This run uses the ASAP7 PDK with modified .lib files. The gates' delay, capacitance and power values were changed, so the results differ from those of the original ASAP7. The other PDK files (.lef, .gds, wire RC) are unchanged.

==> src/rtl/collider_scan_scheduler_if.sv <==
// rtl/collider_scan_scheduler_if.sv - request/result bus between scan scheduler and object collider
//
// Purpose: carries one collision-check request (slot index) from the scheduler to
// the shared collider and the single-cycle result pulse back.
// Signals:
//   col_req       scheduler -> collider  request a check of slot col_idx
//   col_idx       scheduler -> collider  slot index under check (IDX_W bits)
//   col_ready     collider -> scheduler  request accepted this cycle
//   col_valid     collider -> scheduler  result valid, 1-cycle pulse
//   col_hit       collider -> scheduler  player overlaps object
//   col_ground    collider -> scheduler  object is standable ground
//   col_ground_h  collider -> scheduler  object top y when col_ground
// Modports: master = scheduler side, slave = collider side.
`timescale 1ns/1ps
interface collider_scan_scheduler_if #(
    parameter int IDX_W = 5
) ();
    logic             col_req;
    logic [IDX_W-1:0] col_idx;
    logic             col_ready;
    logic             col_valid;
    logic             col_hit;
    logic             col_ground;
    logic [9:0]       col_ground_h;

    modport master (
        output col_req,
        output col_idx,
        input  col_ready,
        input  col_valid,
        input  col_hit,
        input  col_ground,
        input  col_ground_h
    );

    modport slave (
        input  col_req,
        input  col_idx,
        output col_ready,
        output col_valid,
        output col_hit,
        output col_ground,
        output col_ground_h
    );
endinterface

==> src/rtl/collider_scan_scheduler.sv <==
// rtl/collider_scan_scheduler.sv - per-tick sweep of object slots through the shared collider
//
// Purpose: on each accepted start pulse, walks slots 0..OBJECT_AMOUNT-1, issues one
// collider check per live slot, waits (bounded) for the result, and aggregates the
// per-slot hit mask plus the lowest standable ground height. Results are committed
// atomically when the sweep finishes and held until the next sweep completes.
// Ports:
//   clk, clk_reset      clock, synchronous active-high reset
//   start               1-cycle tick pulse, accepted only in IDLE
//   object_ready_state  slot-live mask, latched on accepted start
//   col                 collider request/result bus (master side)
//   busy                scan in progress (any state but IDLE)
//   done                1-cycle pulse, results below just updated
//   hit_mask            per-slot hit of last completed scan
//   is_ground           any ground result in last completed scan
//   ground_h            min ground height of last scan, 10'h3FF if none
//   overrun             sticky: start seen outside IDLE, cleared on accepted start
//   timeout_err         sticky: a check timed out, cleared on accepted start
`timescale 1ns/1ps
module collider_scan_scheduler #(
    parameter int OBJECT_AMOUNT = 20,
    parameter int IDX_W         = 5,
    parameter int TIMEOUT       = 15
) (
    input  logic                     clk,
    input  logic                     clk_reset,
    input  logic                     start,
    input  logic [OBJECT_AMOUNT-1:0] object_ready_state,
    collider_scan_scheduler_if.master col,
    output logic                     busy,
    output logic                     done,
    output logic [OBJECT_AMOUNT-1:0] hit_mask,
    output logic                     is_ground,
    output logic [9:0]               ground_h,
    output logic                     overrun,
    output logic                     timeout_err
);
    // Timer counts 0..TIMEOUT-1 inside WAIT.
    localparam int               TMR_W    = (TIMEOUT > 2) ? $clog2(TIMEOUT) : 1;
    localparam logic [IDX_W-1:0] IDX_END  = IDX_W'(OBJECT_AMOUNT);
    localparam logic [IDX_W-1:0] IDX_ONE  = IDX_W'(1);
    localparam logic [TMR_W-1:0] TMR_LAST = TMR_W'(TIMEOUT - 1);
    localparam logic [TMR_W-1:0] TMR_ONE  = TMR_W'(1);
    localparam logic [9:0]       GH_NONE  = 10'h3FF;

    typedef enum logic [2:0] {
        S_IDLE,
        S_SEEK,
        S_ISSUE,
        S_WAIT,
        S_DONE
    } state_t;

    state_t                   state;
    logic [OBJECT_AMOUNT-1:0] scan_mask;
    logic [OBJECT_AMOUNT-1:0] acc_mask;
    logic                     acc_gnd;
    logic [9:0]               acc_gh;
    logic [IDX_W-1:0]         idx;
    logic [TMR_W-1:0]         timer;
    logic                     req_q;

    // idx is stable for the whole ISSUE state, so it doubles as the request index.
    assign col.col_req = req_q;
    assign col.col_idx = idx;

    always_ff @(posedge clk) begin
        if (clk_reset) begin
            state       <= S_IDLE;
            scan_mask   <= '0;
            acc_mask    <= '0;
            acc_gnd     <= 1'b0;
            acc_gh      <= GH_NONE;
            idx         <= '0;
            timer       <= '0;
            req_q       <= 1'b0;
            busy        <= 1'b0;
            done        <= 1'b0;
            hit_mask    <= '0;
            is_ground   <= 1'b0;
            ground_h    <= GH_NONE;
            overrun     <= 1'b0;
            timeout_err <= 1'b0;
        end else begin
            // A tick arriving while the previous sweep is still running (including
            // its DONE cycle) is dropped and flagged; the IDLE branch clears it.
            if (start && state != S_IDLE) begin
                overrun <= 1'b1;
            end

            case (state)
                S_IDLE: begin
                    done <= 1'b0;
                    if (start) begin
                        scan_mask   <= object_ready_state;
                        idx         <= '0;
                        acc_mask    <= '0;
                        acc_gnd     <= 1'b0;
                        acc_gh      <= GH_NONE;
                        overrun     <= 1'b0;
                        timeout_err <= 1'b0;
                        busy        <= 1'b1;
                        state       <= S_SEEK;
                    end
                end

                S_SEEK: begin
                    if (idx == IDX_END) begin
                        // Commit the whole scan at once so consumers never see a
                        // partially accumulated result.
                        hit_mask  <= acc_mask;
                        is_ground <= acc_gnd;
                        ground_h  <= acc_gh;
                        done      <= 1'b1;
                        state     <= S_DONE;
                    end else if (!scan_mask[idx]) begin
                        idx <= idx + IDX_ONE;
                    end else begin
                        req_q <= 1'b1;
                        state <= S_ISSUE;
                    end
                end

                S_ISSUE: begin
                    if (col.col_ready) begin
                        req_q <= 1'b0;
                        timer <= '0;
                        state <= S_WAIT;
                    end
                end

                S_WAIT: begin
                    // A result on the last allowed cycle still counts.
                    if (col.col_valid) begin
                        acc_mask[idx] <= acc_mask[idx] | col.col_hit;
                        if (col.col_ground) begin
                            acc_gnd <= 1'b1;
                            if (col.col_ground_h < acc_gh) begin
                                acc_gh <= col.col_ground_h;
                            end
                        end
                        idx   <= idx + IDX_ONE;
                        state <= S_SEEK;
                    end else if (timer == TMR_LAST) begin
                        timeout_err <= 1'b1;
                        idx         <= idx + IDX_ONE;
                        state       <= S_SEEK;
                    end else begin
                        timer <= timer + TMR_ONE;
                    end
                end

                S_DONE: begin
                    done  <= 1'b0;
                    busy  <= 1'b0;
                    state <= S_IDLE;
                end

                default: begin
                    req_q <= 1'b0;
                    busy  <= 1'b0;
                    done  <= 1'b0;
                    state <= S_IDLE;
                end
            endcase
        end
    end
endmodule

==> src/flat_wrapper.sv <==
// flat-port wrapper written by rule: the top's interface ports become plain ports
module collider_scan_scheduler_flat 
#(
    parameter int OBJECT_AMOUNT = 20,
    parameter int IDX_W         = 5,
    parameter int TIMEOUT       = 15
)
  (clk, clk_reset, start, object_ready_state, busy, done, hit_mask, is_ground, ground_h, overrun, timeout_err, col_col_req, col_col_idx, col_col_ready, col_col_valid, col_col_hit, col_col_ground, col_col_ground_h);
  collider_scan_scheduler_if #(.IDX_W(IDX_W)) col_i ();
  input  logic clk;
  input  logic clk_reset;
  input  logic start;
  input  logic [OBJECT_AMOUNT-1:0] object_ready_state;
  output logic busy;
  output logic done;
  output logic [OBJECT_AMOUNT-1:0] hit_mask;
  output logic is_ground;
  output logic [9:0] ground_h;
  output logic overrun;
  output logic timeout_err;
  output wire logic [$bits(col_i.col_req)-1:0] col_col_req;
  output wire logic [$bits(col_i.col_idx)-1:0] col_col_idx;
  input wire logic [$bits(col_i.col_ready)-1:0] col_col_ready;
  input wire logic [$bits(col_i.col_valid)-1:0] col_col_valid;
  input wire logic [$bits(col_i.col_hit)-1:0] col_col_hit;
  input wire logic [$bits(col_i.col_ground)-1:0] col_col_ground;
  input wire logic [$bits(col_i.col_ground_h)-1:0] col_col_ground_h;
  assign col_col_req = col_i.col_req;
  assign col_col_idx = col_i.col_idx;
  assign col_i.col_ready = col_col_ready;
  assign col_i.col_valid = col_col_valid;
  assign col_i.col_hit = col_col_hit;
  assign col_i.col_ground = col_col_ground;
  assign col_i.col_ground_h = col_col_ground_h;
  collider_scan_scheduler #(.OBJECT_AMOUNT(OBJECT_AMOUNT), .IDX_W(IDX_W), .TIMEOUT(TIMEOUT)) u_core (.clk(clk), .clk_reset(clk_reset), .start(start), .object_ready_state(object_ready_state), .col(col_i), .busy(busy), .done(done), .hit_mask(hit_mask), .is_ground(is_ground), .ground_h(ground_h), .overrun(overrun), .timeout_err(timeout_err));
endmodule
==> config.mk <==
export PLATFORM = asap7
export DESIGN_NAME = collider_scan_scheduler_flat
export DESIGN_NICKNAME = d
export VERILOG_FILES = /design/src/rtl/collider_scan_scheduler_if.sv /design/src/rtl/collider_scan_scheduler.sv /design/src/flat_wrapper.sv
export SDC_FILE = /design/constraint.sdc
export NUM_CORES = 1
export LEC_CHECK = 0
export BUFFER_PORTS_ARGS = -buffer_cell BUFx4_ASAP7_75t_R
export CORE_MARGIN = 1.5
export CORE_UTILIZATION = 53
export CORNER = TC
export DETAILED_ROUTE_END_ITERATION = 8
export PLACE_DENSITY = 0.78
export SYNTH_ARGS = -nofsm -noshare
export SYNTH_HDL_FRONTEND = slang
export SYNTH_SLANG_ARGS = --single-unit
export TC_NLDM_LIB_FILES = /design/modified/asap7sc7p5t_AO_RVT_TT_nldm_211120.lib /design/modified/asap7sc7p5t_INVBUF_RVT_TT_nldm_220122.lib /design/modified/asap7sc7p5t_OA_RVT_TT_nldm_211120.lib /design/modified/asap7sc7p5t_SIMPLE_RVT_TT_nldm_211120.lib /design/modified/asap7sc7p5t_SEQ_RVT_TT_nldm_220123.lib
==> constraint.sdc <==
# times in ps, capacitances in fF
create_clock -name clk -period 460 [get_ports clk]
set_input_delay 23 -clock clk [delete_from_list [all_inputs] [get_ports clk]]
set_output_delay 23 -clock clk [all_outputs]
set_load 3 [all_outputs]
==> asap7_excerpts/config.mk <==
# Some lines of asap7/config.mk
# The design's config.mk overrides what is set with ?=.
export DONT_USE_CELLS          = *x1p*_ASAP7* *xp*_ASAP7*
export DONT_USE_CELLS          += SDF* ICG*
export MIN_ROUTING_LAYER       ?= M2
export MIN_CLK_ROUTING_LAYER   ?= M4
export MAX_ROUTING_LAYER       ?= M7
==> asap7_excerpts/tech.lef <==
# Some lines of asap7/lef/asap7_tech_1x_201209.lef
LAYER M1
  TYPE ROUTING ;
  DIRECTION VERTICAL ;
  PITCH 0.036 ;
  WIDTH 0.018 ;
END M1
LAYER M2
  TYPE ROUTING ;
  DIRECTION HORIZONTAL ;
  WIDTH 0.018 ;
  PITCH 0.045 0.036 ;
END M2
LAYER M3
  TYPE ROUTING ;
  DIRECTION VERTICAL ;
  PITCH 0.036 ;
  WIDTH 0.018 ;
END M3
LAYER M4
  TYPE ROUTING ;
  DIRECTION HORIZONTAL ;
  PITCH 0.048 ;
  WIDTH 0.024 ;
END M4
LAYER M5
  TYPE ROUTING ;
  DIRECTION VERTICAL ;
  PITCH 0.048 ;
  WIDTH 0.024 ;
END M5
LAYER M6
  TYPE ROUTING ;
  DIRECTION HORIZONTAL ;
  PITCH 0.064 ;
  WIDTH 0.032 ;
END M6
LAYER M7
  TYPE ROUTING ;
  DIRECTION VERTICAL ;
  PITCH 0.064 ;
  WIDTH 0.032 ;
  TYPE ROUTING ;
  DIRECTION VERTICAL ;
END M7
# Some lines of asap7/lef/asap7sc7p5t_28_R_1x_220121a.lef
SITE asap7sc7p5t
  CLASS CORE ;
  SIZE 0.054 BY 0.270 ;
END asap7sc7p5t
==> asap7_excerpts/setRC.tcl <==
# Some lines of asap7/setRC.tcl
# kohm/um and fF/um, for estimates until the routed wires are extracted.
set_layer_rc -layer M2 -resistance 4.62311E-02 -capacitance 1.84542E-01
set_layer_rc -layer M3 -resistance 3.63251E-02 -capacitance 1.53955E-01
set_layer_rc -layer M4 -resistance 2.03083E-02 -capacitance 1.89434E-01
set_layer_rc -layer M5 -resistance 1.93005E-02 -capacitance 1.71593E-01
set_layer_rc -layer M6 -resistance 1.18619E-02 -capacitance 1.76146E-01
set_layer_rc -layer M7 -resistance 1.25311E-02 -capacitance 1.47030E-01
set_wire_rc -signal -resistance 3.23151E-02 -capacitance 1.73323E-01
set_wire_rc -clock -resistance 5.13971E-02 -capacitance 1.44549E-01
==> asap7_excerpts/modified/cells.lib <==
/* modified .lib (not the original values) */
/* An excerpt, not the whole library; the values are the modified ones that the flow read. It holds,
   for a selection of cell families, the type with the most instances after synthesis of the first
   run. It also covers part of the worst setup path after synthesis of the first run. Some of that
   path's arcs have their delay table, with only the index points near the path's slews and loads.
   Further tables are examples, with their first few index points only. Units and nominal
   conditions, the same in each file, are given once. Everything else is left out. */
/* /design/modified/asap7sc7p5t_AO_RVT_TT_nldm_211120.lib (modified) */
library (asap7sc7p5t_AO_RVT_TT_nldm_211120) {
  delay_model : table_lookup;
  capacitive_load_unit (1,ff);
  leakage_power_unit : "1pW";
  time_unit : "1ps";
  voltage_unit : "1V";
  input_threshold_pct_fall : 50;
  input_threshold_pct_rise : 50;
  nom_voltage : 0.7;
  output_threshold_pct_fall : 50;
  output_threshold_pct_rise : 50;
  slew_lower_threshold_pct_fall : 10;
  slew_lower_threshold_pct_rise : 10;
  slew_upper_threshold_pct_fall : 90;
  slew_upper_threshold_pct_rise : 90;
  lu_table_template (delay_template_7x7_x1) {
    variable_1 : input_net_transition;
    variable_2 : total_output_net_capacitance;
  }
  cell (AO21x1_ASAP7_75t_R) {
    area : 0.08748;
    leakage_power () {
      value : 207.479;
    }
    pin (Y) {
      direction : output;
      function : "(A1 * A2) + (B)";
      max_capacitance : 46.08;
      timing () {
        related_pin : "A1";
        timing_sense : positive_unate;
        timing_type : combinational;
        cell_rise (delay_template_7x7_x1) {
          index_1 ("5, 10");
          index_2 ("0.72, 1.44");
          values ( \
            "19.6893, 23.5539", \
            "20.9976, 24.8603" \
          );
        }
      }
    }
    pin (A1) {
      direction : input;
      capacitance : 0.556025;
      rise_capacitance : 0.556025;
      fall_capacitance : 0.547479;
    }
    pin (A2) {
      direction : input;
      capacitance : 0.57002;
      rise_capacitance : 0.57002;
      fall_capacitance : 0.56961;
    }
    pin (B) {
      direction : input;
      capacitance : 0.570737;
      rise_capacitance : 0.56451;
      fall_capacitance : 0.570737;
    }
  }
}
/* /design/modified/asap7sc7p5t_INVBUF_RVT_TT_nldm_220122.lib (modified) */
library (asap7sc7p5t_INVBUF_RVT_TT_nldm_211120) {
  lu_table_template (delay_template_7x7_x1) {
    variable_1 : input_net_transition;
    variable_2 : total_output_net_capacitance;
  }
  cell (BUFx2_ASAP7_75t_R) {
    area : 0.0729;
    leakage_power () {
      value : 137.79;
    }
    pin (Y) {
      direction : output;
      function : "A";
      max_capacitance : 92.16;
    }
    pin (A) {
      direction : input;
      capacitance : 0.694563;
      rise_capacitance : 0.694563;
      fall_capacitance : 0.694499;
    }
  }
  cell (BUFx3_ASAP7_75t_R) {
    area : 0.08748;
    pin (Y) {
      direction : output;
      function : "A";
      max_capacitance : 92.16;
      timing () {
        related_pin : "A";
        timing_sense : positive_unate;
        timing_type : combinational;
        cell_rise (delay_template_7x7_x1) {
          index_1 ("20, 40, 80");
          index_2 ("2.88, 5.76, 11.52");
          values ( \
            "37.3438, 44.216, 57.0084", \
            "46.0332, 53.0204, 65.9739", \
            "57.8233, 64.8753, 77.8388" \
          );
        }
      }
    }
    pin (A) {
      direction : input;
      capacitance : 0.818467;
      rise_capacitance : 0.818467;
      fall_capacitance : 0.818436;
    }
  }
  cell (BUFx6f_ASAP7_75t_R) {
    area : 0.1458;
    pin (Y) {
      direction : output;
      function : "A";
      max_capacitance : 184.32;
      timing () {
        related_pin : "A";
        timing_sense : positive_unate;
        timing_type : combinational;
        cell_rise (delay_template_7x7_x1) {
          index_1 ("5, 10, 20");
          index_2 ("2.88, 5.76, 11.52");
          values ( \
            "24.0898, 28.0611, 35.0352", \
            "26.9286, 30.8917, 37.8758", \
            "32.3498, 36.2968, 43.2519" \
          );
        }
      }
    }
    pin (A) {
      direction : input;
      capacitance : 1.56373;
      rise_capacitance : 1.5622;
      fall_capacitance : 1.56373;
    }
  }
  cell (INVx1_ASAP7_75t_R) {
    area : 0.04374;
    leakage_power () {
      value : 72.6455;
    }
    pin (Y) {
      direction : output;
      function : "!A";
      max_capacitance : 46.08;
    }
    pin (A) {
      direction : input;
      capacitance : 0.675722;
      rise_capacitance : 0.675722;
      fall_capacitance : 0.675415;
    }
  }
  cell (INVx6_ASAP7_75t_R) {
    area : 0.11664;
    pin (Y) {
      direction : output;
      function : "!A";
      max_capacitance : 368.64;
      timing () {
        related_pin : "A";
        timing_sense : negative_unate;
        timing_type : combinational;
        cell_rise (delay_template_7x7_x1) {
          index_1 ("40, 80");
          index_2 ("5.76, 11.52");
          values ( \
            "25.9041, 35.3271", \
            "34.9174, 47.8546" \
          );
        }
      }
    }
    pin (A) {
      direction : input;
      capacitance : 3.79586;
      rise_capacitance : 3.79586;
      fall_capacitance : 3.79475;
    }
  }
}
/* /design/modified/asap7sc7p5t_OA_RVT_TT_nldm_211120.lib (modified) */
library (asap7sc7p5t_OA_RVT_TT_nldm_211120) {
  lu_table_template (delay_template_7x7_x1) {
    variable_1 : input_net_transition;
    variable_2 : total_output_net_capacitance;
  }
  power_lut_template (power_template_7x7_x1) {
    variable_1 : input_transition_time;
    variable_2 : total_output_net_capacitance;
  }
  cell (OA211x2_ASAP7_75t_R) {
    area : 0.11664;
    leakage_power () {
      value : 269.358;
    }
    pin (Y) {
      direction : output;
      function : "(A1 * B * C) + (A2 * B * C)";
      max_capacitance : 92.16;
      internal_power () {
        related_pin : "C";
        when : "(!A1 * A2 * B)";
        rise_power (power_template_7x7_x1) {
          index_1 ("5, 10");
          index_2 ("1.44, 2.88");
          values ( \
            "0.142312, 0.146986", \
            "0.140821, 0.145601" \
          );
        }
      }
    }
    pin (A1) {
      direction : input;
      capacitance : 0.434402;
      rise_capacitance : 0.429979;
      fall_capacitance : 0.434402;
    }
    pin (A2) {
      direction : input;
      capacitance : 0.460048;
      rise_capacitance : 0.459819;
      fall_capacitance : 0.460048;
    }
    pin (B) {
      direction : input;
      capacitance : 0.350493;
      rise_capacitance : 0.350493;
      fall_capacitance : 0.344919;
    }
    pin (C) {
      direction : input;
      capacitance : 0.359964;
      rise_capacitance : 0.359964;
      fall_capacitance : 0.352312;
    }
  }
  cell (OA31x2_ASAP7_75t_R) {
    area : 0.2187;
    pin (Y) {
      direction : output;
      function : "(A1 * B1) + (A2 * B1) + (A3 * B1)";
      max_capacitance : 92.16;
      timing () {
        related_pin : "A2";
        timing_sense : positive_unate;
        timing_type : combinational;
        cell_rise (delay_template_7x7_x1) {
          index_1 ("10, 20");
          index_2 ("1.44, 2.88");
          values ( \
            "32.6006, 37.3076", \
            "36.272, 40.9544" \
          );
        }
      }
    }
    pin (A1) {
      direction : input;
      capacitance : 0.784763;
      rise_capacitance : 0.770351;
      fall_capacitance : 0.784763;
    }
    pin (A2) {
      direction : input;
      capacitance : 0.788822;
      rise_capacitance : 0.775854;
      fall_capacitance : 0.788822;
    }
    pin (A3) {
      direction : input;
      capacitance : 0.94664;
      rise_capacitance : 0.94664;
      fall_capacitance : 0.945331;
    }
    pin (B1) {
      direction : input;
      capacitance : 0.446602;
      rise_capacitance : 0.446602;
      fall_capacitance : 0.439704;
    }
  }
}
/* /design/modified/asap7sc7p5t_SIMPLE_RVT_TT_nldm_211120.lib (modified) */
library (asap7sc7p5t_SIMPLE_RVT_TT_nldm_211120) {
  lu_table_template (delay_template_7x7_x1) {
    variable_1 : input_net_transition;
    variable_2 : total_output_net_capacitance;
  }
  power_lut_template (power_template_7x7_x1) {
    variable_1 : input_transition_time;
    variable_2 : total_output_net_capacitance;
  }
  cell (AND2x2_ASAP7_75t_R) {
    area : 0.08748;
    leakage_power () {
      value : 172.254;
    }
    pin (Y) {
      direction : output;
      function : "(A * B)";
      max_capacitance : 92.16;
    }
    pin (A) {
      direction : input;
      capacitance : 0.41566;
      rise_capacitance : 0.41566;
      fall_capacitance : 0.404289;
    }
    pin (B) {
      direction : input;
      capacitance : 0.452637;
      rise_capacitance : 0.452381;
      fall_capacitance : 0.452637;
    }
  }
  cell (AND2x4_ASAP7_75t_R) {
    area : 0.1458;
    pin (Y) {
      direction : output;
      function : "(A * B)";
      max_capacitance : 184.32;
      timing () {
        related_pin : "B";
        timing_sense : positive_unate;
        timing_type : combinational;
        cell_rise (delay_template_7x7_x1) {
          index_1 ("20, 40");
          index_2 ("2.88, 5.76, 11.52");
          values ( \
            "39.0398, 45.0035, 55.4918", \
            "47.2152, 53.3283, 63.9847" \
          );
        }
      }
    }
    pin (A) {
      direction : input;
      capacitance : 0.879625;
      rise_capacitance : 0.879625;
      fall_capacitance : 0.86012;
    }
    pin (B) {
      direction : input;
      capacitance : 0.848319;
      rise_capacitance : 0.847487;
      fall_capacitance : 0.848319;
    }
  }
  cell (MAJx2_ASAP7_75t_R) {
    area : 0.13122;
    leakage_power () {
      value : 409.013;
    }
    pin (Y) {
      direction : output;
      function : "(A * B) + (A * C) + (B * C)";
      max_capacitance : 92.16;
      timing () {
        related_pin : "A";
        timing_sense : positive_unate;
        timing_type : combinational;
        cell_rise (delay_template_7x7_x1) {
          index_1 ("5, 10, 20");
          index_2 ("1.44, 2.88, 5.76");
          values ( \
            "40.9962, 48.2709, 60.6227", \
            "43.7869, 51.0471, 63.3983", \
            "49.9063, 57.1381, 69.4878" \
          );
        }
      }
    }
    pin (A) {
      direction : input;
      capacitance : 0.669332;
      rise_capacitance : 0.668924;
      fall_capacitance : 0.669332;
    }
    pin (B) {
      direction : input;
      capacitance : 1.26304;
      rise_capacitance : 1.25302;
      fall_capacitance : 1.26304;
    }
    pin (C) {
      direction : input;
      capacitance : 1.07409;
      rise_capacitance : 1.07409;
      fall_capacitance : 1.07316;
    }
  }
  cell (NAND2x1_ASAP7_75t_R) {
    area : 0.08748;
    leakage_power () {
      value : 84.849;
    }
    pin (Y) {
      direction : output;
      function : "(!A) + (!B)";
      max_capacitance : 46.08;
      timing () {
        related_pin : "A";
        timing_sense : negative_unate;
        timing_type : combinational;
        cell_rise (delay_template_7x7_x1) {
          index_1 ("5, 10, 20");
          index_2 ("0.72, 1.44, 2.88");
          values ( \
            "10.6884, 13.7415, 19.6965", \
            "12.4553, 15.6086, 21.5437", \
            "16.2232, 19.3171, 25.3257" \
          );
        }
      }
      internal_power () {
        related_pin : "B";
        rise_power (power_template_7x7_x1) {
          index_1 ("5, 10, 20");
          index_2 ("0.72, 1.44");
          values ( \
            "0.135726, 0.141126", \
            "0.130387, 0.134617", \
            "0.125105, 0.128323" \
          );
        }
      }
    }
    pin (A) {
      direction : input;
      capacitance : 0.871361;
      rise_capacitance : 0.871361;
      fall_capacitance : 0.839494;
    }
    pin (B) {
      direction : input;
      capacitance : 0.871491;
      rise_capacitance : 0.870182;
      fall_capacitance : 0.871491;
    }
  }
  cell (NOR2x1_ASAP7_75t_R) {
    area : 0.08748;
    leakage_power () {
      value : 100.937;
    }
    pin (Y) {
      direction : output;
      function : "(!A * !B)";
      max_capacitance : 46.08;
      timing () {
        related_pin : "A";
        timing_sense : negative_unate;
        timing_type : combinational;
        cell_rise (delay_template_7x7_x1) {
          index_1 ("5, 10");
          index_2 ("0.72, 1.44");
          values ( \
            "16.2383, 21.1471", \
            "18.869, 23.8165" \
          );
        }
      }
    }
    pin (A) {
      direction : input;
      capacitance : 0.871183;
      rise_capacitance : 0.838456;
      fall_capacitance : 0.871183;
    }
    pin (B) {
      direction : input;
      capacitance : 0.884947;
      rise_capacitance : 0.884947;
      fall_capacitance : 0.882798;
    }
  }
  cell (OR3x1_ASAP7_75t_R) {
    area : 0.08748;
    leakage_power () {
      value : 147.192;
    }
    pin (Y) {
      direction : output;
      function : "(A) + (B) + (C)";
      max_capacitance : 46.08;
      timing () {
        related_pin : "A";
        timing_sense : positive_unate;
        timing_type : combinational;
        cell_rise (delay_template_7x7_x1) {
          index_1 ("20, 40");
          index_2 ("0.72, 1.44");
          values ( \
            "20.8908, 24.4732", \
            "25.3144, 28.9853" \
          );
        }
      }
    }
    pin (A) {
      direction : input;
      capacitance : 0.544188;
      rise_capacitance : 0.544188;
      fall_capacitance : 0.542259;
    }
    pin (B) {
      direction : input;
      capacitance : 0.508817;
      rise_capacitance : 0.498404;
      fall_capacitance : 0.508817;
    }
    pin (C) {
      direction : input;
      capacitance : 0.50908;
      rise_capacitance : 0.497695;
      fall_capacitance : 0.50908;
    }
  }
  cell (XOR2x2_ASAP7_75t_R) {
    area : 0.16038;
    leakage_power () {
      value : 275.189;
    }
    pin (Y) {
      direction : output;
      function : "(A * !B) + (!A * B)";
      max_capacitance : 92.16;
      timing () {
        related_pin : "A";
        timing_sense : positive_unate;
        timing_type : combinational;
        when : "!B";
        cell_rise (delay_template_7x7_x1) {
          index_1 ("5, 10");
          index_2 ("1.44, 2.88");
          values ( \
            "30.2365, 35.3645", \
            "31.8199, 36.9444" \
          );
        }
      }
    }
    pin (A) {
      direction : input;
      capacitance : 0.948462;
      rise_capacitance : 0.864321;
      fall_capacitance : 0.948462;
    }
    pin (B) {
      direction : input;
      capacitance : 1.00119;
      rise_capacitance : 1.00119;
      fall_capacitance : 0.993267;
    }
  }
}
/* /design/modified/asap7sc7p5t_SEQ_RVT_TT_nldm_220123.lib (modified) */
library (asap7sc7p5t_SEQ_RVT_TT_nldm_220123) {
  lu_table_template (delay_template_7x7) {
    variable_1 : input_net_transition;
    variable_2 : total_output_net_capacitance;
  }
  power_lut_template (passive_power_template_7x1) {
    variable_1 : input_transition_time;
  }
  cell (DFFHQNx1_ASAP7_75t_R) {
    area : 0.2916;
    leakage_power () {
      value : 333.119;
    }
    pin (QN) {
      direction : output;
      function : "IQN";
      max_capacitance : 46.08;
      timing () {
        related_pin : "CLK";
        timing_sense : non_unate;
        timing_type : rising_edge;
        cell_fall (delay_template_7x7) {
          index_1 ("5, 10");
          index_2 ("5.76, 11.52, 23.04");
          values ( \
            "77.0809, 99.363, 140.567", \
            "78.9586, 101.235, 142.458" \
          );
        }
      }
    }
    pin (CLK) {
      direction : input;
      capacitance : 0.484231;
      rise_capacitance : 0.483956;
      fall_capacitance : 0.484231;
      internal_power () {
        when : "(!D * !QN)";
        fall_power (passive_power_template_7x1) {
          index_1 ("5, 10, 20");
          values ( \
            "0.384471, 0.382171, 0.378219" \
          );
        }
      }
    }
    pin (D) {
      direction : input;
      capacitance : 0.569998;
      rise_capacitance : 0.569998;
      fall_capacitance : 0.56682;
    }
    ff (IQN,IQNN) {
      clocked_on : "CLK";
      next_state : "!D";
    }
  }
}
The following results are with the modified .lib, not the original.
Cells and area after synthesis of the first run, for the excerpt's cell types --
Cells by type:
- DFFHQNx1 | number 99, total area 28.868 µm²
- NAND2x1 | number 88, total area 7.698 µm²
- BUFx2 | number 73, total area 5.322 µm²
- INVx1 | number 70, total area 3.062 µm²
- OA211x2 | number 61, total area 7.115 µm²
- AO21x1 | number 31, total area 2.712 µm²
- OR3x1 | number 23, total area 2.012 µm²
- AND2x2 | number 22, total area 1.925 µm²
- NOR2x1 | number 16, total area 1.400 µm²
- BUFx3 | number 5, total area 0.437 µm²
- MAJx2 | number 4, total area 0.525 µm²
- OA31x2 | number 3, total area 0.656 µm²
- XOR2x2 | number 3, total area 0.481 µm²
- BUFx6f | number 2, total area 0.292 µm²
- AND2x4 | number 1, total area 0.146 µm²
- INVx6 | number 1, total area 0.117 µm²
- other types (19) | number 137, total area 14.565 µm²
- all cells | number 639, total area 77.332 µm²

Slew, load and delay along the worst setup path after synthesis of the first run --
No wires, ideal clock.
Launch: path kind register to register, launch clock arrival 0.0 ps
Arc by arc:
- DFFHQNx1 | timing arc CLK -> QN, edge in and out rise -> fall, input transition 0.0 ps, output load 8.25 fF, arc delay 84.8 ps, output arrival 84.8 ps
- INVx6 | timing arc A -> Y, edge in and out fall -> rise, input transition 74.1 ps, output load 8.48 fF, arc delay 39.4 ps, output arrival 124.3 ps
- AND5x2 | timing arc C -> Y, edge in and out rise -> rise, input transition 46.0 ps, output load 5.08 fF, arc delay 90.8 ps, output arrival 215.1 ps
- AND3x1 | timing arc B -> Y, edge in and out rise -> rise, input transition 54.7 ps, output load 0.82 fF, arc delay 55.0 ps, output arrival 270.1 ps
- BUFx3 | timing arc A -> Y, edge in and out rise -> rise, input transition 24.4 ps, output load 4.32 fF, arc delay 42.7 ps, output arrival 312.8 ps
- OR3x1 | timing arc A -> Y, edge in and out rise -> rise, input transition 28.2 ps, output load 0.45 fF, arc delay 21.3 ps, output arrival 334.1 ps
- OA31x2 | timing arc B1 -> Y, edge in and out rise -> rise, input transition 9.3 ps, output load 1.56 fF, arc delay 35.0 ps, output arrival 369.1 ps
- BUFx6f | timing arc A -> Y, edge in and out rise -> rise, input transition 17.6 ps, output load 7.50 fF, arc delay 37.1 ps, output arrival 406.2 ps
- AND2x4 | timing arc B -> Y, edge in and out rise -> rise, input transition 25.2 ps, output load 0.78 fF, arc delay 36.8 ps, output arrival 443.0 ps
- OA31x2 | timing arc A2 -> Y, edge in and out rise -> rise, input transition 13.5 ps, output load 0.57 fF, arc delay 31.1 ps, output arrival 474.1 ps
At the end point: arrival 474.1 ps, data required time 438.0 ps, setup slack -36.1 ps

The following results are with the modified .lib, not the original.
==> results of run 1 <==
[worst max path at each step]
| stage | startpoint | slack (ps) | to | depth (start not counted) |
|---|---|---|---|---|
| 2_1_floorplan | u_core.col.col_idx[2]$_SDFFE_PP0P_ | -16 | u_core.col.col_idx[4]$_SDFFE_PP0P_ | 9 |
| 3_3_place_gp | u_core.col.col_idx[0]$_SDFFE_PP0P_ | -6 | u_core.col.col_idx[2]$_SDFFE_PP0P_ | 7 |
| 6_report | u_core.col.col_idx[0]$_SDFFE_PP0P_ | 8 | u_core.col.col_idx[4]$_SDFFE_PP0P_ | 7 |
| 4_1_cts | u_core.state[0]$_SDFFE_PP0P_ | 5 | u_core.ground_h[1]$_SDFFE_PP1P_ | 8 |
| 3_5_place_dp | u_core.col.col_idx[0]$_SDFFE_PP0P_ | -22 | u_core.col.col_idx[2]$_SDFFE_PP0P_ | 7 |
| 5_1_grt | u_core.col.col_idx[0]$_SDFFE_PP0P_ | -0.06 | u_core.col.col_idx[4]$_SDFFE_PP0P_ | 7 |
[stage by stage]
stage	instances	hold WS, ps	worst slack [ps]	area, sq um
6_report	823	7.65	8.23	90.2
5_1_grt	823	0.852	-0.0626	90.2
4_1_cts	818	0.326	4.97	89.6
3_5_place_dp	747	72.6	-21.8	84.0
3_3_place_gp	747	72.1	-6.36	84.0
2_1_floorplan	639	37.4	-15.8	77.5
[state kept, by name, indices dropped and copies added (netlist names), 3 cells and up]
name / count
u_core.acc_mask: 20
u_core.scan_mask: 20
u_core.acc_gh: 10
u_core.col.col_idx: 5
u_core.hit_mask: 20
u_core.state: 3
u_core.ground_h: 10
u_core.timer: 4
[power by group through the flow]
stage	sequential, mW	combinational [mW]	clock, mW
4_1_cts	0.207	0.170	0.124
2_1_floorplan	0.210	0.151	0
3_5_place_dp	0.215	0.162	0
3_3_place_gp	0.215	0.160	0
5_1_grt	0.208	0.182	0.132
6_report	0.207	0.173	0.123
[cells by family after synthesis]
group           after synthesis  synth area share [%]
xor+xnor                      3                 0.622
simple gates                216                  25.6
buf+inv                     153                  12.1
compound gates              164                  23.7
flops                        99                  37.3
fa+ha+maj                     4                 0.679
[routing by layer]
metal	global-route usage (%)	wire, um	vias to the layer above
M2	19.9	641	3106
M4	2.32	151	60
M6	0	0	0
M1	-	-	2327
M5	2.95	53	0
M7	0	0	-
M3	16.9	775	389
[worst min-delay path, cell delays in order]
cell,delay (ps)
BUFx2,23
BUFx4,43
OR4x1,21
OA21x2,21
[timing repair]
action                                 4_1_cts  5_1_grt
setup endpoints to repair                   28       19
setup buffers                                0        1
endpoints found under the hold margin       43        4
pin swaps                                    1        0
hold buffers                                54        4
gates cloned                                 1        0
resized for setup                            3        3
[Yosys cell counts (all sizes together)]
cell / n
NOR2: 16
AO221: 1
AO21: 31
OA31: 3
OAI21: 17
AND5: 2
OR2: 14
AO32: 10
OR4: 17
OA22: 1
DFFHQN: 99
AND2: 23
OR5: 5
AND3: 18
INV: 73
OA211: 61
XOR2: 3
OA21: 29
AO222: 1
AND4: 9
NAND3: 1
AO22: 2
NAND2: 88
AOI21: 7
AOI211: 1
BUF: 80
OR3: 23
MAJ: 4
[cell type report]
cell class | instances | area [sq um] | area share [%]
Inverter | 73 | 3.35 | 3.72
Sequential cell | 99 | 28.9 | 32.1
Timing Repair Buffer | 159 | 14.5 | 16.1
Clock inverter | 6 | 0.408 | 0.453
Clock buffer | 10 | 1.09 | 1.21
Multi-Input combinational cell | 388 | 39.3 | 43.6
Tap cell | 88 | 2.57 | 2.85
==> load_flow_metrics.sql, run 1 <==
INSERT INTO impl_metrics (metric_group, metric, value, unit) VALUES
('cts', 'tritoncts.num_buffers', '9', ''),
('synth', 'synth.yosys.warnings', '1', ''),
('worst_setup_path', 'critical_path.max_fanout', '17', ''),
('cts', 'clk-insertion-delay-late', '123', 'ps'),
('final_layout', 'layout_common_cells', 'DFFHQNx1 (94), NAND2x1 (88), BUFx4 (86), INVx1 (69), OA211x2 (61)', ''),
('worst_setup_path', 'critical_path.n_buffers_inverters', '1', ''),
('synth', 'synth_nets', '676', ''),
('worst_setup_path', 'worst-endpoint-required', '568', 'ps'),
('sta', 'maxSlewViolCount', '0', ''),
('final_layout', 'final_common_cell', 'DFFHQNx1', ''),
('global_routing', 'grt_pass1_wl', '2580', 'um'),
('final_layout', 'num-fill-cells', '747', ''),
('die', 'chipHeight', '15.1', 'um'),
('cts', 'clock_sinks', '99', ''),
('die', 'die_area', '227', 'sq um'),
('worst_setup_path', 'worst_path_most_repeated_cell', 'OA31x2', ''),
('synth', 'yosys_register_bits', '99', ''),
('worst_setup_path', 'cp_delay_by_family_top', 'simple AND/OR/NAND/NOR gates', ''),
('hold_path', 'timing.hold.worst.start', 'col_col_ground_h[7]', ''),
('worst_setup_path', 'setup.worst_path.class', 'reg2reg', ''),
('final_layout', 'insertedDiodeCount', '0', ''),
('sta', 'timing.final.setup_violations', '0', ''),
('final_layout', 'final_net_count', '767', ''),
('power_and_ir_drop', 'power.switching_fraction', '41.0', '%'),
('final_layout', 'layout.core_utilization', '63.0', '%'),
('die', 'io_pins', '78', ''),
('placement', 'placement.io_buffers', '77', ''),
('power_and_ir_drop', 'p_seq_share', '41.2', '%'),
('sta', 'skew', '9.49', 'ps'),
('power_and_ir_drop', 'clock_power_share', '24.5', '%'),
('sta', 'timing_hold_violations_final', '0', ''),
('die', 'design.core.area', '143', 'sq um'),
('sta', 'final.period_utilization', '98.2', '%'),
('global_routing', 'grt_usage', '8.65', '%'),
('placement', 'detailedPlacementHpwl', '1160', 'um'),
('worst_setup_path', 'crit_chain', 'BUFx6f -> AND5x2 -> AND3x1 -> OR3x1 -> OA31x2 -> AND2x4 -> OA31x2', ''),
('sta', 'timing.slew.headroom', '44.4', '%'),
('die', 'horizontal_die_dimension', '15.1', 'um'),
('synth', 'synth_area_leaders', 'DFFHQNx1 (37%), NAND2x1 (10%), OA211x2 (9.2%)', ''),
('sta', 'max_slew.worst_pin.slew', '178', 'ps'),
('worst_setup_path', 'worst_r2r_startpoint', 'u_core.col.col_idx[0]$_SDFFE_PP0P_', ''),
('global_routing', 'first_global_vias', '5451', ''),
('cts', 'clk_pin_slew_worst_paths', '49', 'ps'),
('sta', 'fmaxAchievable', '2.21', 'GHz'),
('routing', 'vias', '5882', ''),
('final_layout', 'areaGrowthSynthToFinish', '16.6', '%'),
('final_layout', 'post_route_cells_drive_above_1_share', '44.2', '%'),
('outcome', 'outcome', 'completed', ''),
('synth', 'synth_cell_types', '35', ''),
('routing', 'first_iter_violations', '142', ''),
('synth', 'ys_seq_area_share', '37.3', '%'),
('die', 'floorplan.initialDensity', '54.1', '%'),
('synth', 'synth_top_cell_by_area', 'DFFHQNx1', ''),
('worst_setup_path', 'crit_path_end_kind', 'flip-flop', ''),
('synth', 'post-synth-top-area-fraction', '37.3', '%'),
('hold_path', 'min_delay_worst_endpoint', 'u_core.acc_gh[7]$_SDFFE_PP1P_', ''),
('routing', 'postRouteWirelength', '1620', 'um'),
('routing', 'number_of_iterations_in_the_first_detailed_routing_pass', '4', ''),
('cts', 'clock_tree_from_tritoncts', 'done', ''),
('cts', 'clockBufferDepth', '2', ''),
('power_and_ir_drop', 'power', '503', 'uW'),
('sta', 'total_negative_setup_slack', '0', 'ps'),
('routing', 'post_drt_wl_per_cell', '1.97', 'um'),
('hold_path', 'hold_path_class', 'in2reg', ''),
('sta', 'timing.final.crit_period', '452', 'ps'),
('worst_setup_path', 'critPathLaunchType', 'flip-flop', ''),
('routing', 'drt-vias-per-instance', '7.15', ''),
('power_and_ir_drop', 'power_density', '5580', 'mW/mm^2'),
('worst_setup_path', 'ff2ff_path_depth', '7', ''),
('power_and_ir_drop', 'comb_power_share', '34.3', '%'),
('routing', 'drc', '0', '');
Note: power is estimated with default switching activity, not from simulation.
==> inputs of run 2 (changes only) <==
--- a/config.mk
+++ b/config.mk
@@ -12,2 +12,3 @@
 export DETAILED_ROUTE_END_ITERATION = 8
+export HOLD_SLACK_MARGIN = 6.0
 export PLACE_DENSITY = 0.78
--- a/constraint.sdc
+++ b/constraint.sdc
@@ -4,2 +4,2 @@
 set_output_delay 23 -clock clk [all_outputs]
-set_load 3 [all_outputs]
+set_load 1 [all_outputs]
The following results are with the modified .lib, not the original.
==> run 2 against run 1 <==
Global-route usage up 0.22 points. Clock-buffer cell count up 2. Critical path depth unchanged. Worst setup slack worse by 1.5 ps. Sequential cell count unchanged. Total power up 3.5%. Largest cell class unchanged. Routed wire length up 4.3%. Worst hold slack better by 3.1 ps. Critical endpoint is now u_core.acc_mask[14]$_SDFFE_PP0P_. Register-to-register slack worse by 2 ps.
==> load_flow_metrics.sql, run 2 (synthesized netlist as in run 1, its figures left out) <==
INSERT INTO impl_metrics (metric_group, metric, value, unit) VALUES
('outcome', 'outcome', 'completed', ''),
('routing', 'drc', '0', ''),
('worst_setup_path', 'ff2ff_setup_slack', '7', 'ps'),
('worst_setup_path', 'setup.worst_path.class', 'reg2reg', ''),
('routing', 'postRouteWirelength', '1690', 'um'),
('placement', 'dp.cells', '753', ''),
('sta', 'timing.final.setup_violations', '0', ''),
('global_routing', 'first_global_vias', '5535', ''),
('global_routing', 'gr-total-overflow', '0', ''),
('die', 'io_pins', '78', ''),
('final_layout', 'final_net_count', '788', ''),
('sta', 'final_critical_path_setup_slack', '6.70', 'ps'),
('global_routing', 'grt_usage', '8.87', '%'),
('sta', 'skew', '9.54', 'ps'),
('final_layout', 'final_design_area_excluding_fillers', '92.1', 'sq um'),
('final_layout', 'final_common_cell', 'DFFHQNx1', ''),
('final_layout', 'post_route_cells_drive_above_1_share', '46.0', '%'),
('sta', 'timing_hold_violations_final', '0', ''),
('routing', 'vias', '5957', ''),
('sta', 'timing.final.crit_period', '453', 'ps'),
('power_and_ir_drop', 'cellLeakagePower', '127', 'nW'),
('worst_setup_path', 'critPathArrivalTime', '558', 'ps'),
('die', 'chipHeight', '15.1', 'um'),
('die', 'design.core.area', '143', 'sq um'),
('cts', 'clock_sinks', '99', ''),
('sta', 'fmaxAchievable', '2.21', 'GHz'),
('placement', 'gp_routability_congestion', '0.553', ''),
('global_routing', 'grtUsagem2', '20.2', '%'),
('sta', 'rsz_0062_raised_after_global_routing', 'true', ''),
('worst_setup_path', 'crit_path_end_kind', 'flip-flop', ''),
('routing', 'post_drt_wl_per_cell', '2.00', 'um'),
('placement', 'dp_worst_setup_slack', '-10.7', 'ps'),
('final_layout', 'areaGrowthSynthToFinish', '19.1', '%'),
('die', 'rows', '44', ''),
('worst_setup_path', 'critPathLaunchType', 'flip-flop', ''),
('cts', 'clk-insertion-delay-late', '123', 'ps'),
('cts', 'clk_pin_slew_worst_paths', '51', 'ps'),
('sta', 'hold_slack', '10.8', 'ps'),
('power_and_ir_drop', 'max-vdd-ir-drop', '1.97', 'mV'),
('placement', 'placement.io_buffers', '77', ''),
('sta', 'final.period_utilization', '98.5', '%'),
('cts', 'clockRootBuffer', 'BUFx4', ''),
('final_layout', 'layout_top_registers', 'u_core.acc_mask: 20 flops, u_core.hit_mask: 20 flops, u_core.scan_mask: 20 flops', ''),
('cts', 'clockBufferDepth', '2', ''),
('die', 'floorplan.initialDensity', '54.1', '%'),
('routing', 'final_antenna_net_count', '0', ''),
('worst_setup_path', 'critical_path.max_fanout', '16', ''),
('power_and_ir_drop', 'power', '521', 'uW'),
('final_layout', 'layout.core_utilization', '64.4', '%'),
('final_layout', 'layout_common_cells', 'DFFHQNx1 (95), NAND2x1 (88), BUFx4 (86), BUFx2 (70), INVx1 (67)', ''),
('worst_setup_path', 'worst-endpoint-required', '565', 'ps'),
('flow_run', 'maxCapViolCount', '0', ''),
('die', 'die_area', '227', 'sq um'),
('routing', 'number_of_iterations_in_the_first_detailed_routing_pass', '4', ''),
('global_routing', 'grt_use_m4', '2.34', '%'),
('final_layout', 'instances_no_fill', '844', ''),
('sta', 'max_slew.worst_pin.slew', '178', 'ps'),
('sta', 'total_negative_setup_slack', '0', 'ps'),
('cts', 'clock_tree_from_tritoncts', 'done', ''),
('power_and_ir_drop', 'power_density', '5660', 'mW/mm^2'),
('global_routing', 'm3_usage', '17.7', '%'),
('final_layout', 'insertedDiodeCount', '0', ''),
('hold_path', 'hold_path_class', 'in2reg', ''),
('global_routing', 'grt_most_used_layer', 'M2', ''),
('cts', 'tritoncts.num_buffers', '9', ''),
('sta', 'timing.slew.headroom', '44.2', '%'),
('routing', 'first_iter_violations', '157', ''),
('routing', 'drt-vias-per-instance', '7.06', ''),
('die', 'horizontal_die_dimension', '15.1', 'um'),
('cts', 'cts_max_level', '3', ''),
('placement', 'placed_area', '84.5', 'sq um'),
('placement', 'detailedPlacementHpwl', '1190', 'um'),
('global_routing', 'grt_pass1_wl', '2640', 'um'),
('sta', 'maxSlewViolCount', '0', ''),
('global_routing', 'grt_start_max_net_pins', '34', '');
[run 2: power by group]
| part | leakage (nW) | internal, mW | total, mW | switching [mW] |
|---|---|---|---|---|
| Clock | 2.63 | 0.0491 | 0.142 | 0.0932 |
| Sequential | 31.8 | 0.192 | 0.206 | 0.0146 |
| Combinational | 92.3 | 0.0718 | 0.172 | 0.101 |
| Total | 127 | 0.313 | 0.521 | 0.208 |
[run 2: worst max-delay path, cell delays in order, from the launching register on]
cell	delay, ps
DFFHQNx1	93
BUFx3	71
OA211x2	41
OR3x1	20
AND4x1	60
OR2x2	36
AND4x1	70
AO32x1	42
[run 2: worst paths after layout]
kind | from | end | cells past startpoint
max | u_core.col.col_idx[0]$_SDFFE_PP0P_ | u_core.acc_mask[14]$_SDFFE_PP0P_ | 7
min | start | u_core.overrun$_SDFF_PP0_ | 4
max reg2reg | u_core.col.col_idx[0]$_SDFFE_PP0P_ | u_core.acc_mask[14]$_SDFFE_PP0P_ | 7
min reg2reg | u_core.ground_h[3]$_SDFFE_PP1P_ | u_core.ground_h[3]$_SDFFE_PP1P_ | 2
[run 2: what timing repair did]
item / CTS / global route
setup buffers: 0 / 3
pin swaps: 0 / 1
endpoints found under the setup margin: 19 / 37
hold buffers: 69 / 1
cloned: 0 / 2
resized for setup: 1 / 5
endpoints found under the hold margin: 50 / 1
[run 2: area by class of cell]
cell class	instances	area [sq um]
inverters	73	3.37
flip-flops and latches	99	28.9
clock inverters	4	0.335
fillers	738	50.9
well taps	88	2.57
repair buffers	180	16.1
multi-input cells	388	39.2
clock buffers	12	1.59
[run 2: metal layers]
metal	wire [um]	vias up
M1	-	2369
M3	834	362
M4	150	56
M5	57	0
M2	649	3170
M6	0	0
M7	0	-
==> inputs of run 3 (changes only) <==
Settings changed: CORE_MARGIN 1.5 to 1, CORE_UTILIZATION 53 to 59, MAX_ROUTING_LAYER from default to M5, PLACE_DENSITY 0.78 to 0.83.
Clock period 460 ps to 420 ps, I/O delays scaled along.
The following results are with the modified .lib, not the original.
==> run 3 against run 2 <==
The run now ends with setup timing unresolved. Via count is 1.7% higher. Clock skew down 0.98 ps. Sequential share of layout area decreased by 0.93 points. Core utilization up 9.1 points. Global-route usage up 5.1 points. First-iteration DRC count increased by 12%. Clock-buffer cell count rose by 3. Maximum frequency increased by 3.6%. Total power is 12% higher. Cell count grew 1.8%. Largest cell class unchanged. Largest power group unchanged.
==> load_flow_metrics.sql, run 3 (synthesized netlist as in run 1, its figures left out) <==
INSERT INTO impl_metrics (metric_group, metric, value, unit) VALUES
('cts', 'clockRootBuffer', 'BUFx4', ''),
('power_and_ir_drop', 'power.switching_fraction', '39.0', '%'),
('worst_setup_path', 'crit_chain', 'BUFx6f -> NAND2x1 -> OA211x2 -> OA21x2 -> AO21x1 -> OA31x2 -> BUFx3 -> OAI21x1 -> AOI21x1', ''),
('global_routing', 'grt_pass1_wl', '2530', 'um'),
('sta', 'timing_hold_violations_final', '0', ''),
('routing', 'drt-vias-per-instance', '7.05', ''),
('die', 'design.core.area', '129', 'sq um'),
('die', 'chipHeight', '13.4', 'um'),
('global_routing', 'gr-total-overflow', '0', ''),
('sta', 'skew', '8.56', 'ps'),
('global_routing', 'grt_start_max_net_pins', '42', ''),
('cts', 'clock_tree_from_tritoncts', 'done', ''),
('outcome', 'outcome', 'complete, but fails checks', ''),
('worst_setup_path', 'critPathArrivalTime', '540', 'ps'),
('placement', 'dp_worst_setup_slack', '-21.6', 'ps'),
('cts', 'clockBufferDepth', '2', ''),
('power_and_ir_drop', 'p_seq_share', '38.8', '%'),
('hold_path', 'min_delay_worst_endpoint', 'u_core.overrun$_SDFF_PP0_', ''),
('cts', 'tritoncts.num_buffers', '9', ''),
('routing', 'drc', '0', ''),
('final_layout', 'areaGrowthSynthToFinish', '22.8', '%'),
('final_layout', 'instances_no_fill', '859', ''),
('power_and_ir_drop', 'switching_power', '228', 'uW'),
('placement', 'placement.io_buffers', '77', ''),
('sta', 'final.period_utilization', '104', '%'),
('routing', 'm4_length', '152', 'um'),
('sta', 'final_critical_path_setup_slack', '-17.5', 'ps'),
('worst_setup_path', 'ff2ff_setup_slack', '-17', 'ps'),
('power_and_ir_drop', 'clock_power_share', '26.0', '%'),
('final_layout', 'final_common_cell', 'DFFHQNx1', ''),
('worst_setup_path', 'critical_path.max_stage_delay', '94', 'ps'),
('global_routing', 'first_global_vias', '5601', ''),
('worst_setup_path', 'worst-endpoint-required', '523', 'ps'),
('worst_setup_path', 'crit_path_end_kind', 'flip-flop', ''),
('power_and_ir_drop', 'comb_power_share', '35.2', '%'),
('sta', 'max_slew.worst_pin.slew', '160', 'ps'),
('routing', 'first_iter_violations', '176', ''),
('worst_setup_path', 'setup.worst_path.class', 'reg2reg', ''),
('die', 'io_pins', '78', ''),
('die', 'die_area', '181', 'sq um'),
('final_layout', 'post_route_cells_drive_above_1_share', '48.0', '%'),
('routing', 'postRouteWirelength', '1570', 'um'),
('flow_run', 'maxCapViolCount', '0', ''),
('worst_setup_path', 'cpMaxStageDelayCell', 'DFFHQNx2', ''),
('final_layout', 'insertedDiodeCount', '0', ''),
('outcome', 'failed_checks', 'setup timing', ''),
('sta', 'rsz_0062_raised_after_global_routing', 'true', ''),
('sta', 'fmaxAchievable', '2.29', 'GHz'),
('hold_path', 'whs_path_depth', '4', ''),
('worst_setup_path', 'critical_path.max_fanout', '22', ''),
('worst_setup_path', 'ff2ff_path_depth', '9', ''),
('placement', 'detailedPlacementHpwl', '1120', 'um'),
('placement', 'dp.cells', '770', ''),
('worst_setup_path', 'worst_r2r_startpoint', 'u_core.col.col_idx[1]$_SDFFE_PP0P_', ''),
('routing', 'wl_m3', '767', 'um'),
('final_layout', 'layout_top_registers', 'u_core.acc_mask: 20 flops, u_core.hit_mask: 20 flops, u_core.scan_mask: 20 flops', ''),
('final_layout', 'layout.core_utilization', '73.5', '%'),
('sta', 'maxSlewViolCount', '0', ''),
('final_layout', 'final_net_count', '807', ''),
('global_routing', 'grt_usage', '14.0', '%'),
('sta', 'timing.slew.headroom', '50.0', '%'),
('die', 'rows', '42', ''),
('sta', 'timing.final.crit_period', '437', 'ps'),
('cts', 'clock_sinks', '99', ''),
('final_layout', 'layout_common_cells', 'DFFHQNx1 (95), NAND2x1 (87), BUFx4 (86), BUFx2 (70), INVx1 (66)', ''),
('power_and_ir_drop', 'max-vdd-ir-drop', '2.87', 'mV'),
('hold_path', 'hold_path_class', 'in2reg', ''),
('routing', 'number_of_iterations_in_the_first_detailed_routing_pass', '4', ''),
('routing', 'final_antenna_net_count', '0', ''),
('hold_path', 'timing.hold.worst.start', 'start', ''),
('cts', 'clk-insertion-delay-late', '122', 'ps'),
('power_and_ir_drop', 'cellLeakagePower', '133', 'nW'),
('worst_setup_path', 'critPathLaunchType', 'flip-flop', ''),
('routing', 'm2Wirelength', '594', 'um'),
('placement', 'gp_routability_congestion', '0.662', ''),
('power_and_ir_drop', 'p_int', '357', 'uW'),
('cts', 'clk_pin_slew_worst_paths', '46', 'ps'),
('power_and_ir_drop', 'power_density', '6160', 'mW/mm^2'),
('cts', 'cts_max_level', '3', ''),
('sta', 'timing.final.setup_violations', '40', ''),
('routing', 'vias', '6056', ''),
('worst_setup_path', 'timing.rr.end', 'u_core.col.col_idx[3]$_SDFFE_PP0P_', ''),
('routing', 'post_drt_wl_per_cell', '1.82', 'um'),
('die', 'horizontal_die_dimension', '13.4', 'um'),
('die', 'floorplan.initialDensity', '59.9', '%');
-- run 3: cell count changes in the layout (fill, tap and decap cells not counted), sizes merged --
cell	before	now
MAJ	4	5
BUF	192	213
INV	77	74
-- run 3: critical path: cells and delay by family (launching register included) --
family	cells	cell delay, ps
compound gates	6	188
buf+inv	2	106
flops	1	94
simple gates	1	23
-- run 3: worst max path at each step --
stage                                         end  cells past startpoint                          startpoint
5_1_grt           u_core.acc_mask[2]$_SDFFE_PP0P_                      8  u_core.col.col_idx[1]$_SDFFE_PP0P_
2_1_floorplan  u_core.col.col_idx[4]$_SDFFE_PP0P_                      9  u_core.col.col_idx[4]$_SDFFE_PP0P_
3_3_place_gp        u_core.acc_gh[1]$_SDFFE_PP1P_                      8                 col_col_ground_h[6]
3_5_place_dp        u_core.acc_gh[0]$_SDFFE_PP1P_                      8                 col_col_ground_h[6]
6_report       u_core.col.col_idx[3]$_SDFFE_PP0P_                      9  u_core.col.col_idx[1]$_SDFFE_PP0P_
4_1_cts             u_core.acc_gh[0]$_SDFFE_PP1P_                      7       u_core.acc_gh[6]$_SDFFE_PP1P_
-- run 3: routing by layer --
layer / vias to the layer above / GRT usage, % / share of wire [%]
M1: 2408 / - / -
M2: 3186 / 24.7 / 38
M3: 386 / 21.4 / 49
M4: 76 / 2.97 / 9.7
M5: 0 / 3.16 / 3.3
M6: 0 / - / 0
M7: - / - / 0
-- run 3: per-stage QoR --
stage / power, mW / TNS [ps] / area, sq um / hold slack [ps]
after floorplan: 0.395 / -923 / 77.8 / 35.4
after global placement: 0.422 / -259 / 86.6 / 72.0
after detailed placement: 0.425 / -390 / 86.6 / 71.8
after global routing: 0.605 / -754 / 94.9 / 6.67
after CTS: 0.581 / -165 / 93.9 / 6.26
final: 0.585 / -278 / 94.9 / 11.9
-- run 3: power by group through the flow --
stage               registers (mW)  clock network [mW]  logic [mW]
CTS                          0.227               0.153       0.202
detailed placement           0.236                   0       0.189
global route                 0.228               0.161       0.216
floorplan                    0.230                   0       0.165
global placement             0.236                   0       0.186
finish                       0.227               0.152       0.206
-- run 3: repair_timing --
item | CTS | global route
hold buffers | 66 | 4
endpoints found under the setup margin | 44 | 48
hold endpoints to repair | 45 | 4
pin swaps | 11 | 4
setup buffers | 1 | 0
gates cloned | 2 | 0
resized for setup | 6 | 12
-- run 3: layout make-up --
| type | count | area (sq um) |
|---|---|---|
| multi-input combinational | 389 | 40.3 |
| fill | 648 | 34.3 |
| sequential | 99 | 28.9 |
| timing repair buffer | 198 | 17.9 |
| inverter | 73 | 3.43 |
| tap | 84 | 2.45 |
| clock buffer | 15 | 1.82 |
| clock inverter | 1 | 0.0729 |
